[src/rtl/slb_pkg.sv]
// slb_pkg: shared state encoding and width helper for the serial line broadcaster
package slb_pkg;
   typedef enum logic [1:0] {IDLE, HDR, DATA, DROP} state_t;
   function automatic int clog2_min1(input int n);
      return (n > 1) ? $clog2(n) : 1;
   endfunction
endpackage

[src/rtl/slb_frame_rx.sv]
// slb_frame_rx: header shift register, bit counter and header decode
// SLB_BROADCAST_EN adds a trailing mode bit to the header.
module slb_frame_rx
   import slb_pkg::*;
#(
   parameter int NPORT = 4,
   parameter int NLINE = 4,
   parameter int PLEN = 8,
   localparam int PW = clog2_min1(NPORT),
   localparam int LW = clog2_min1(NLINE)
) (
   input logic clk,
   input logic rst_n,
   input logic ser_in,
   input state_t state,
   input logic [NPORT-1:0] port_en,
   output logic [PW-1:0] sel_port,
   output logic [LW-1:0] sel_line,
   output logic mode,
   output logic hdr_ok,
   output logic hdr_bad,
   output logic pay_last
);
`ifdef SLB_BROADCAST_EN
   localparam int HW = PW + LW + 1;
`else
   localparam int HW = PW + LW;
`endif
   localparam int CW = clog2_min1(((PLEN > HW) ? PLEN : HW) + 1);
   logic [CW-1:0] cnt;
   logic [HW-2:0] shreg;
   logic [HW-1:0] hdr;
   logic [NPORT-1:0] en_sh;
   logic hdr_last, valid;
   // decode sees the full header including the bit arriving this cycle
   always_comb begin
      hdr = {shreg, ser_in};
      sel_port = hdr[HW-1 -: PW];
      sel_line = hdr[HW-1-PW -: LW];
`ifdef SLB_BROADCAST_EN
      mode = hdr[0];
`else
      mode = 1'b0;
`endif
      en_sh = port_en >> sel_port;
      hdr_last = state == HDR && cnt == CW'(HW - 1);
      pay_last = (state == DATA || state == DROP) && cnt == CW'(PLEN - 1);
      valid = en_sh[0] && 32'(sel_port) < NPORT && (mode || 32'(sel_line) < NLINE);
      hdr_ok = hdr_last && valid;
      hdr_bad = hdr_last && !valid;
   end
   always_ff @(posedge clk or negedge rst_n)
      if (!rst_n) begin
         cnt <= '0;
         shreg <= '0;
      end else begin
         cnt <= (state == IDLE || hdr_last || pay_last) ? '0 : (&cnt ? cnt : cnt + 1'b1);
         if (state == HDR) shreg <= hdr[HW-2:0];
      end
endmodule

[src/rtl/serial_line_broadcaster.sv]
// serial_line_broadcaster: routes framed serial payload to one line (or one port with SLB_BROADCAST_EN)
// Frame: start bit, port bits, line bits, [mode bit], PLEN payload bits, all MSB first.
module serial_line_broadcaster
   import slb_pkg::*;
#(
   parameter int NPORT = 4,
   parameter int NLINE = 4,
   parameter int PLEN = 8
) (
   input logic clk,
   input logic rst_n,
   input logic ser_in,
   input logic [NPORT-1:0] port_en,
   output logic [NPORT*NLINE-1:0] lout,
   output logic [NPORT*NLINE-1:0] lout_act,
   output logic busy,
   output logic done,
   output logic err
);
   localparam int PW = clog2_min1(NPORT);
   localparam int LW = clog2_min1(NLINE);
   localparam int N = NPORT * NLINE;
   state_t state;
   logic [PW-1:0] sel_port, port_q;
   logic [LW-1:0] sel_line, line_q;
   logic mode, mode_q, hdr_ok, hdr_bad, pay_last;
   logic [N-1:0] mask;
   slb_frame_rx #(.NPORT(NPORT), .NLINE(NLINE), .PLEN(PLEN)) u_rx (
      .clk(clk),
      .rst_n(rst_n),
      .ser_in(ser_in),
      .state(state),
      .port_en(port_en),
      .sel_port(sel_port),
      .sel_line(sel_line),
      .mode(mode),
      .hdr_ok(hdr_ok),
      .hdr_bad(hdr_bad),
      .pay_last(pay_last)
   );
   always_comb
      mask = mode_q ? N'({NLINE{1'b1}}) << (32'(port_q) * NLINE)
                    : N'(1) << (32'(port_q) * NLINE + 32'(line_q));
   assign busy = state != IDLE;
   always_ff @(posedge clk or negedge rst_n)
      if (!rst_n) begin
         state <= IDLE;
         port_q <= '0;
         line_q <= '0;
         mode_q <= 1'b0;
         lout <= '0;
         lout_act <= '0;
         done <= 1'b0;
         err <= 1'b0;
      end else begin
         lout <= '0;
         lout_act <= '0;
         done <= 1'b0;
         err <= 1'b0;
         case (state)
            IDLE: if (ser_in) state <= HDR;
            HDR:
               if (hdr_ok) begin
                  state <= DATA;
                  port_q <= sel_port;
                  line_q <= sel_line;
                  mode_q <= mode;
               end else if (hdr_bad) state <= DROP;
            DATA: begin
               lout <= ser_in ? mask : '0;
               lout_act <= mask;
               if (pay_last) begin
                  state <= IDLE;
                  done <= 1'b1;
               end
            end
            DROP:
               if (pay_last) begin
                  state <= IDLE;
                  err <= 1'b1;
               end
         endcase
      end
endmodule
[config.mk]
export PLATFORM = asap7
export DESIGN_NAME = serial_line_broadcaster
export DESIGN_NICKNAME = d
export VERILOG_FILES = /design/src/rtl/slb_pkg.sv /design/src/rtl/slb_frame_rx.sv /design/src/rtl/serial_line_broadcaster.sv
export SDC_FILE = /design/constraint.sdc
export NUM_CORES = 1
export LEC_CHECK = 0
export BUFFER_PORTS_ARGS = -buffer_cell BUFx2_ASAP7_75t_R
export CORE_ASPECT_RATIO = 0.5
export CORE_MARGIN = 1.2
export CORE_UTILIZATION = 56
export CORNER = WC
export CTS_CLUSTER_DIAMETER = 15
export DETAILED_ROUTE_END_ITERATION = 7
export PLACE_DENSITY = 0.88
export SLEW_MARGIN = 40
export SYNTH_ARGS = -nofsm -noshare
export SYNTH_HDL_FRONTEND = slang
export SYNTH_SLANG_ARGS = --single-unit
[constraint.sdc]
# times in ps, capacitances in fF
create_clock -name clk -period 446 [get_ports clk]
set_clock_uncertainty 10 [all_clocks]
set_input_delay 22.3 -clock clk [delete_from_list [all_inputs] [get_ports clk]]
set_output_delay 22.3 -clock clk [all_outputs]
set_load 5 [all_outputs]
==> flow_metrics.env, run 1 <==
export IMPL_syn_inst=195
export IMPL_path_common_cell="AND3x1"
export IMPL_floorplan_initialDensity_pct=59.9
export IMPL_tot_gr_track_use_pct=6.83
export IMPL_timing_critical_path_cells="AND3x1 -> AND3x1 -> AND3x2"
export IMPL_yosys_top_cells_area="DFFASRHQNx1, INVx1, AND2x2"
export IMPL_timing_critical_path_required_ps=496
export IMPL_finalCritPeriodShare_pct=88.3
export IMPL_worst_slew_pin_transition_ps=163
export IMPL_r2r_end="lout[8]"
export IMPL_overflow=0
export IMPL_synth_top_flop_cell="DFFASRHQNx1"
export IMPL_sequential_cell_area_um2=17.8
export IMPL_cp_max_fo=10
export IMPL_worst_ir_drop_vdd_v=0.00346
export IMPL_power_share_combinational_pct=38.7
export IMPL_timing_final_crit_period_ps=394
export IMPL_timing_critical_path_max_delay_family="simple AND/OR/NAND/NOR gates"
export IMPL_synthToLayoutAreaGrowth_pct=24.0
export IMPL_static_leakage_power_nw=367
export IMPL_worst_setup_path_start_kind="flip-flop"
export IMPL_power_density_nw_per_um2=7240
export IMPL_synth_sequential_area_ratio_pct=59.6
export IMPL_route_vias_total=1995
export IMPL_syn_area_um2=29.9
export IMPL_grt_first_pass_wirelength_um=843
export IMPL_cell_internal_pwr_mw=0.153
export IMPL_synth_cell_types=26
export IMPL_die_area_um2=96.3
export IMPL_drt_initial_drc_count=79
export IMPL_synth_async_sr_flop_share_pct=100
export IMPL_layout_common_cells="BUFx2, DFFASRHQNx1, TIEHIx1, INVx1, AND2x2"
export IMPL_routabilityCongestion=0.540
export IMPL_place_hpwl_um=386
export IMPL_critPathMaxStageDelay_ps=151
export IMPL_detailroute_wirelength_m3_um=254
export IMPL_critical_path_endpoint_type="flip-flop"
export IMPL_cts_tree="built"
export IMPL_power_share_sequential_pct=42.7
export IMPL_sw_frac_of_total_pct=42.8
export IMPL_route_detailed_wl_per_inst_um=1.53
export IMPL_reg2regPathDepth=3
export IMPL_reg2reg_from="state[0]"
export IMPL_netSwitchingPower_mw=0.115
export IMPL_detail_route_drc_violations=0
export IMPL_slew_violations=0
export IMPL_sum_of_routed_wire_length_over_all_layers_um=505
export IMPL_cts_root_to_sink_buffers=2
export IMPL_hp_class="in2async"
export IMPL_max_slew_margin_pct=49.1
export IMPL_yosysTopAreaCell="DFFASRHQNx1"
export IMPL_timing_max_cap_violations=0
export IMPL_rrSetupSlack_ps=52
export IMPL_setup_viol=0
export IMPL_clock_sinks=47
export IMPL_detailedRoute_firstPassIterationCount=3
export IMPL_finalSetupTns_ps=0
export IMPL_placement_rows=18
export IMPL_grt_max_degree=29
export IMPL_post_cts_sizing_count=0
export IMPL_fillerInstances=246
export IMPL_drive_gt1_share_pct=33.9
export IMPL_die_height_um=7.57
export IMPL_numCtsBuffers=5
export IMPL_max_clock_freq_mhz=2540
export IMPL_route_m4_wl_um=55
export IMPL_layout_cells_most_common="BUFx2"
export IMPL_path_buf_inv=0
export IMPL_critical_path_slowest_cell="DFFASRHQNx1"
export IMPL_clock_power_share_pct=18.6
export IMPL_io_pins=42
export IMPL_timing_setup_critical_path_class="reg2reg"
export IMPL_num_antenna_cells=0
export IMPL_cp_data_arrival_time_ps=444
export IMPL_clock_root_buffer="BUFx2"
export IMPL_ys_ff_latch=47
export IMPL_first_global_vias=1837
export IMPL_detail_route_vias_per_cell=6.03
export IMPL_clock_latency_ps=84
export IMPL_postRouteAntennaNets=0
export IMPL_outcome="complete, no violations"
export IMPL_buffers_added_on_ports=41
export IMPL_synth_top_cell_area_share_pct=59.6
export IMPL_chipWidth_um=12.7
export IMPL_yosys_warnings=1
export IMPL_m2_length_um=172
export IMPL_dpl_cell_count=313
export IMPL_multi_input_area_um2=9.16
export IMPL_grt_setup_unrepaired="false"
export IMPL_final_hold_violation_count=0
export IMPL_final_nets=301
export IMPL_worst_path_clk_slew_ps=67
export IMPL_core_um2=49.9
export IMPL_clock_tree_htree_level_count=2
export IMPL_finalNonFillerCells=331
export IMPL_avgSynthCellArea_um2=0.153
-- per-stage QoR --
step / instance area [um2] / total power, mW / utilization (%) / hold WS (ps) / worst slack (ps)
2_1_floorplan: 31.9 / 0.205 / - / -15.9 / 115
3_3_place_gp: 35.4 / 0.216 / 71.1 / 53.3 / 71.0
3_5_place_dp: 35.4 / 0.219 / 71.1 / 56.2 / 64.9
4_1_cts: 36.7 / 0.267 / 73.6 / 1.96 / 56.1
5_1_grt: 37.1 / 0.279 / 74.3 / 11.2 / 39.7
6_report: 37.1 / 0.269 / 74.3 / 14.2 / 52.1
-- state kept, by name (all words and copies together) (netlist names) --
register and count:
err 1, u_rx.cnt 4, u_rx.shreg 3, line_q 2, lout_act 16, done 1
state 2, port_q 2, lout 16
-- worst reg2reg max path: cells and delay by family, from the launching register on --
| family | cells | stage delay [ps] |
|---|---|---|
| flip-flops | 1 | 151 |
| AND/OR/NAND/NOR | 3 | 209 |
-- area by class of cell --
type | instances | area share, %
inverter | 49 | 5.98
timing repair buffer | 53 | 10.9
tap | 36 | 2.83
clock inverter | 2 | 0.472
tie | 47 | 5.55
clock buffer | 6 | 1.53
multi-input combinational | 91 | 24.7
sequential | 47 | 48.1
-- cells in the mapped netlist, drive strengths merged (3+ instances only) --
cell type	instances
INV	49
DFFASRHQN	47
AND2	19
AND3	19
AO21	9
AND4	8
OA21	8
BUF	7
NOR2	5
OR3	4
AND5	3
NAND2	3
-- power by group through the flow --
stage               logic, mW  registers [mW]  clock network, mW
global placement       0.0996           0.116                  0
detailed placement      0.102           0.117                  0
finish                  0.104           0.115             0.0499
floorplan               0.100           0.105                  0
CTS                     0.103           0.114             0.0497
global route            0.110           0.117             0.0528
-- logic make-up after synthesis --
kind of cell / share of synthesized area (%)
other: 0.146
AND/OR/NAND/NOR: 20.1
flip-flops: 59.6
buffers and inverters: 9.61
AO/OA/AOI/OAI: 10.5
-- how the worst max path moves through the flow --
stage / slack (ps) / to / from / cells past startpoint
global placement: 71 / lout[8] / state[0] / 3
CTS: 56 / lout[1] / state[0] / 3
floorplan: 115 / lout[8] / state[1] / 5
detailed placement: 65 / lout[8] / state[0] / 3
global route: 40 / lout[8] / state[0] / 3
finish: 52 / lout[8] / state[0] / 3
-- routing by layer --
layer | share of wire [%] | GRT usage [%]
M6 | 0 | 0
M3 | 50 | 13.7
M2 | 34 | 14.5
M4 | 11 | 2.65
M7 | 0 | 0
M5 | 4.4 | 2.79
-- repair_timing --
item	CTS	global route
hold buffers	7	1
hold endpoints to repair	32	1
setup buffers	0	0
Power figures use the tool's default switching activity.
==> run 2: changes to the inputs <==
--- a/config.mk
+++ b/config.mk
@@ -8,11 +8,12 @@
 export BUFFER_PORTS_ARGS = -buffer_cell BUFx2_ASAP7_75t_R
 export CORE_ASPECT_RATIO = 0.5
 export CORE_MARGIN = 1.2
-export CORE_UTILIZATION = 56
+export CORE_UTILIZATION = 50
 export CORNER = WC
 export CTS_CLUSTER_DIAMETER = 15
 export DETAILED_ROUTE_END_ITERATION = 7
-export PLACE_DENSITY = 0.88
+export MAX_ROUTING_LAYER = M5
+export PLACE_DENSITY = 0.81
 export SLEW_MARGIN = 40
 export SYNTH_ARGS = -nofsm -noshare
 export SYNTH_HDL_FRONTEND = slang
==> run 2 against run 1 <==
  * Sequential power is essentially flat
  * Sequential share of layout area up 0.42 points
  * First-iteration DRC count down 47%
  * Routed wire length shrank 2.4%
  * Flip-flop and latch count stayed put
  * Critical path type unchanged
  * Largest cell class unchanged
  * Largest power group unchanged
==> flow_metrics.env, run 2 (same netlist as run 1, synthesis figures left out) <==
export IMPL_outcome="complete, no violations"
export IMPL_static_leakage_power_nw=361
export IMPL_clock_sinks=47
export IMPL_placement_rows=19
export IMPL_timing_max_cap_violations=0
export IMPL_num_antenna_cells=0
export IMPL_timing_critical_path_required_ps=491
export IMPL_first_global_vias=1825
export IMPL_setup_viol=0
export IMPL_finalSetupTns_ps=0
export IMPL_power_share_sequential_pct=42.1
export IMPL_worst_ir_drop_vdd_v=0.00328
export IMPL_final_hold_violation_count=0
export IMPL_final_design_area_no_fill_um2=36.7
export IMPL_clock_tree_htree_level_count=2
export IMPL_chipWidth_um=13.3
export IMPL_timing_final_crit_period_ps=396
export IMPL_timing_setup_critical_path_class="reg2reg"
export IMPL_power_density_nw_per_um2=7460
export IMPL_drt_initial_drc_count=42
export IMPL_drive_gt1_share_pct=32.8
export IMPL_routabilityCongestion=0.584
export IMPL_route_vias_total=1942
export IMPL_critPathMaxStageDelay_ps=145
export IMPL_layout_common_cells="BUFx2, DFFASRHQNx1, TIEHIx1, INVx1, AND2x2"
export IMPL_detailedRoute_firstPassIterationCount=3
export IMPL_rrSetupSlack_ps=50
export IMPL_numCtsBuffers=5
export IMPL_detail_route_vias_per_cell=5.92
export IMPL_place_hpwl_um=377
export IMPL_max_slew_margin_pct=45.4
export IMPL_layout_cells_most_common="BUFx2"
export IMPL_detail_route_drc_violations=0
export IMPL_core_um2=55.7
export IMPL_finalCritPeriodShare_pct=88.7
export IMPL_worst_setup_path_start_kind="flip-flop"
export IMPL_clock_root_buffer="BUFx4"
export IMPL_worst_path_clk_slew_ps=37
export IMPL_cp_data_arrival_time_ps=440
export IMPL_cts_tree="built"
export IMPL_clock_latency_ps=81
export IMPL_critical_path_endpoint_type="flip-flop"
export IMPL_max_clock_freq_mhz=2530
export IMPL_fillerInstances=298
export IMPL_io_pins=42
export IMPL_timing_critical_path_cells="AND3x1 -> AND3x1 -> AND3x2"
export IMPL_power_share_combinational_pct=37.6
export IMPL_die_height_um=7.87
export IMPL_layout_top_registers="lout (16), lout_act (16), u_rx.cnt (4)"
export IMPL_buffers_added_on_ports=41
export IMPL_final_nets=296
export IMPL_cts_root_to_sink_buffers=2
export IMPL_worst_path_stages=3
export IMPL_timing_critical_path_max_delay_family="simple AND/OR/NAND/NOR gates"
export IMPL_postRouteAntennaNets=0
export IMPL_die_area_um2=105
export IMPL_critical_path_slowest_cell="DFFASRHQNx1"
export IMPL_route_detailed_wl_per_inst_um=1.50
export IMPL_layout_setup_ws_ps=50.3
export IMPL_cp_max_fo=10
export IMPL_clock_power_share_pct=20.3
export IMPL_slew_violations=0
export IMPL_path_buf_inv=0
export IMPL_grt_setup_unrepaired="false"
export IMPL_sum_of_routed_wire_length_over_all_layers_um=493
export IMPL_floorplan_initialDensity_pct=53.7
export IMPL_synthToLayoutAreaGrowth_pct=22.9
export IMPL_grt_first_pass_wirelength_um=826
export IMPL_hp_class="in2async"
export IMPL_netSwitchingPower_mw=0.114
export IMPL_path_common_cell="AND3x1"
export IMPL_p_total_mw=0.274
export IMPL_worst_slew_pin_transition_ps=175
export IMPL_tot_gr_track_use_pct=7.97
export IMPL_dpl_worst_slack_ps=57.6
export IMPL_grt_max_degree=28
export IMPL_overflow=0
export IMPL_cell_internal_pwr_mw=0.160
export IMPL_sw_frac_of_total_pct=41.5
export IMPL_detailed_place_area_um2=35.5
export IMPL_reg2regPathDepth=3
-- run 2: cell count changes in the layout (fill, tap and decap cells not counted) --
cell and change:
BUFx2 -7, INVx3 -1, INVx4 +1, BUFx6f -2
INVx5 -1, BUFx4 +5
-- run 2: power groups by stage --
stage / logic [mW] / clock network, mW / registers (mW)
2_1_floorplan: 0.100 / 0 / 0.105
3_3_place_gp: 0.100 / 0 / 0.116
3_5_place_dp: 0.102 / 0 / 0.117
4_1_cts: 0.103 / 0.0562 / 0.115
5_1_grt: 0.109 / 0.0591 / 0.117
6_report: 0.103 / 0.0557 / 0.115
-- run 2: layout make-up --
cell class                      instances  area, um2  share of cell area [%]
Multi-Input combinational cell         91       9.16                    24.9
Tap cell                               38       1.11                    3.02
Timing Repair Buffer                   48       3.51                    9.56
Clock buffer                            7      0.787                    2.14
Clock inverter                          1     0.0875                   0.238
Tie cell                               47       2.06                    5.60
Sequential cell                        47       17.8                    48.5
Inverter                               49       2.22                    6.03
-- run 2: worst paths after layout --
check	startpoint	to
setup / recovery	state[0]	lout[8]
hold / removal	rst_n	state[0]
setup reg to reg	state[0]	lout[8]
hold reg to reg	u_rx.shreg[1]	port_q[0]
max in group asynchronous	rst_n	lout[10]
min in group clk	port_en[2]	port_q[0]
-- run 2: worst reg2reg max path, stage delays in order (launching register included) --
cell and delay [ps]:
DFFASRHQNx1 145, AND3x1 105, AND3x1 64, AND3x2 46
-- run 2: what timing repair did --
item,4_1_cts,5_1_grt
gates resized for setup,0,0
hold endpoints to repair,30,0
setup buffers,0,0
hold buffers,5,0
-- run 2: per-stage QoR --
stage	hold WS, ps	utilization, %	instances
3_3_place_gp	49.9	63.8	315
2_1_floorplan	-15.9	-	241
4_1_cts	0.796	66.0	328
6_report	2.43	66.0	328
5_1_grt	1.64	66.0	328
3_5_place_dp	52.8	63.8	315
-- run 2: layer usage --
metal | part of all wire (%) | vias to the layer above | track usage, % | wire [um]
M7 | 0 | - | - | 0
M6 | 0 | 0 | - | 0
M5 | 5.3 | 0 | 2.54 | 26
M4 | 8.3 | 29 | 1.58 | 41
M3 | 50 | 116 | 12.9 | 245
M2 | 37 | 1035 | 12.9 | 180
M1 | - | 762 | - | -
==> run 3: changes to the inputs <==
--- a/config.mk
+++ b/config.mk
@@ -12,6 +12,7 @@
 export CORNER = WC
 export CTS_CLUSTER_DIAMETER = 15
 export DETAILED_ROUTE_END_ITERATION = 7
+export HOLD_SLACK_MARGIN = 5.0
 export MAX_ROUTING_LAYER = M5
 export PLACE_DENSITY = 0.81
 export SLEW_MARGIN = 40
==> constraint.sdc (replaced) <==
# times in ps, capacitances in fF
create_clock -name clk -period 446 [get_ports clk]
set_clock_uncertainty 10 [all_clocks]
set_input_delay 44.6 -clock clk [delete_from_list [all_inputs] [get_ports clk]]
set_output_delay 44.6 -clock clk [all_outputs]
set_load 5 [all_outputs]
==> run 3 against run 2 <==
  * Via count increased by 0.46%
  * Critical path depth fell by 1
  * Final cell count up 0.30%
  * Hold slack better by 13 ps
  * Non-clock buffer count rose by 1
  * First-iteration DRC count is 33% higher
  * Clock power is 1% lower
  * Global-route usage grew 0.11 points
  * Clock-buffer cell count did not move
  * Utilization is 0.42 points higher
  * Die area unchanged
  * Combinational power barely moved
==> flow_metrics.env, run 3 (same netlist as run 1, synthesis figures left out) <==
export IMPL_placement_rows=19
export IMPL_grt_first_pass_wirelength_um=834
export IMPL_worst_path_clk_slew_ps=39
export IMPL_first_global_vias=1881
export IMPL_io_pins=42
export IMPL_drt_initial_drc_count=56
export IMPL_finalNonFillerCells=329
export IMPL_hold_buffers=4
export IMPL_holdPathStages=3
export IMPL_cts_tree="built"
export IMPL_core_um2=55.7
export IMPL_tot_gr_track_use_pct=8.08
export IMPL_timing_max_cap_violations=0
export IMPL_clock_tree_htree_level_count=2
export IMPL_clock_root_buffer="BUFx4"
export IMPL_buffers_added_on_ports=41
export IMPL_post_cts_sizing_count=0
export IMPL_fillerInstances=272
export IMPL_route_detailed_wl_per_inst_um=1.50
export IMPL_finalSetupTns_ps=0
export IMPL_timing_final_crit_period_ps=401
export IMPL_worst_ir_drop_vdd_v=0.00366
export IMPL_max_clock_freq_mhz=2500
export IMPL_routabilityCongestion=0.580
export IMPL_grt_setup_unrepaired="false"
export IMPL_sum_of_routed_wire_length_over_all_layers_um=494
export IMPL_cts_repair_timing_setup_buffer_count=0
export IMPL_synthToLayoutAreaGrowth_pct=23.7
export IMPL_timing_critical_path_required_ps=391
export IMPL_route_vias_total=1951
export IMPL_timing_critical_path_cells="NAND2x1 -> BUFx2"
export IMPL_overflow=0
export IMPL_power_density_nw_per_um2=7410
export IMPL_cts_root_to_sink_buffers=2
export IMPL_grt_max_degree=28
export IMPL_slew_violations=0
export IMPL_worst_slew_pin_transition_ps=170
export IMPL_hp_class="in2reg"
export IMPL_dpl_cell_count=315
export IMPL_cp_max_fo=9
export IMPL_finalCritPeriodShare_pct=89.8
export IMPL_finish_utilization_pct=66.4
export IMPL_multi_input_area_um2=9.16
export IMPL_critical_path_endpoint_type="primary output"
export IMPL_clock_sinks=47
export IMPL_detail_route_drc_violations=0
export IMPL_die_area_um2=105
export IMPL_worst_path_stages=2
export IMPL_p_total_mw=0.274
export IMPL_worst_setup_path_start_kind="flip-flop"
export IMPL_place_hpwl_um=372
export IMPL_critical_path_slowest_cell="DFFASRHQNx1"
export IMPL_sequential_cell_area_um2=17.8
export IMPL_outcome="complete, no violations"
export IMPL_layout_top_registers="lout (16), lout_act (16), u_rx.cnt (4)"
export IMPL_final_nets=297
export IMPL_detailedRoute_firstPassIterationCount=3
export IMPL_clock_latency_ps=83
export IMPL_static_leakage_power_nw=366
export IMPL_max_slew_margin_pct=46.9
export IMPL_path_buf_inv=1
export IMPL_postRouteAntennaNets=0
export IMPL_cp_data_arrival_time_ps=346
export IMPL_detail_route_vias_per_cell=5.93
export IMPL_critPathMaxStageDelay_ps=149
export IMPL_numCtsBuffers=5
export IMPL_timing_setup_critical_path_class="reg2out"
export IMPL_chipWidth_um=13.3
export IMPL_num_antenna_cells=0
export IMPL_die_height_um=7.87
export IMPL_timing_critical_path_max_delay_family="flip-flops"
export IMPL_setup_viol=0
export IMPL_reg2regPathDepth=3
export IMPL_final_hold_violation_count=0
export IMPL_layout_common_cells="BUFx2, DFFASRHQNx1, TIEHIx1, INVx1, AND2x2"
export IMPL_drive_gt1_share_pct=33.0
export IMPL_floorplan_initialDensity_pct=53.7
==> run 3: cell types whose count changed in the layout (fill, tap and decap cells not counted), sizes merged <==
cell,delta
BUF,+1
==> run 3: per-stage QoR <==
step / setup WS (ps) / hold slack [ps] / area [um2]
5_1_grt: 34.9 / 14.1 / 37.0
3_5_place_dp: 58.4 / 76.2 / 35.5
6_report: 45.4 / 15.1 / 37.0
2_1_floorplan: 115 / 6.35 / 31.9
4_1_cts: 43.8 / 14.3 / 36.7
3_3_place_gp: 66.5 / 74.6 / 35.5
==> run 3: tightest hold or removal path, delay by kind of cell <==
kind | cells | cell delay (ps)
AOI/OAI and AO/OA | 1 | 36
buffers and inverters | 2 | 54
==> run 3: metal layers <==
metal / wire length (um) / share of wire [%] / track usage (%) / vias to the layer above
M7: 0 / 0 / - / -
M6: 0 / 0 / - / 0
M5: 30 / 6.1 / 3.05 / 0
M4: 42 / 8.5 / 1.62 / 32
M3: 248 / 50 / 12.9 / 125
M2: 172 / 35 / 12.8 / 1030
M1: - / - / - / 764
==> run 3: area by class of cell <==
type / instances / area share, %
inverters: 49 / 5.99
flip-flops and latches: 47 / 48.2
repair buffers: 49 / 10.2
multi-input cells: 91 / 24.8
clock inverters: 1 / 0.276
well taps: 38 / 3.00
tie cells: 47 / 5.56
clock buffers: 7 / 2.05
==> run 3: power breakdown <==
part / internal (mW) / leakage [nW] / switching, mW
logic: 0.0438 / 257 / 0.0595
clock network: 0.0246 / 14.3 / 0.0302
registers: 0.0907 / 94.8 / 0.0248
==> run 3: final timing paths <==
| kind | startpoint | end | slack (ps) |
|---|---|---|---|
| hold reg to reg | u_rx.shreg[1] | port_q[0] | 84 |
| min in group asynchronous | rst_n | u_rx.cnt[0] | 18 |
| setup / recovery | state[0] | busy | 45 |
| hold / removal | ser_in | u_rx.shreg[0] | 15 |
| setup reg to reg | state[0] | lout[1] | 49 |
| max in group asynchronous | rst_n | lout[4] | 298 |
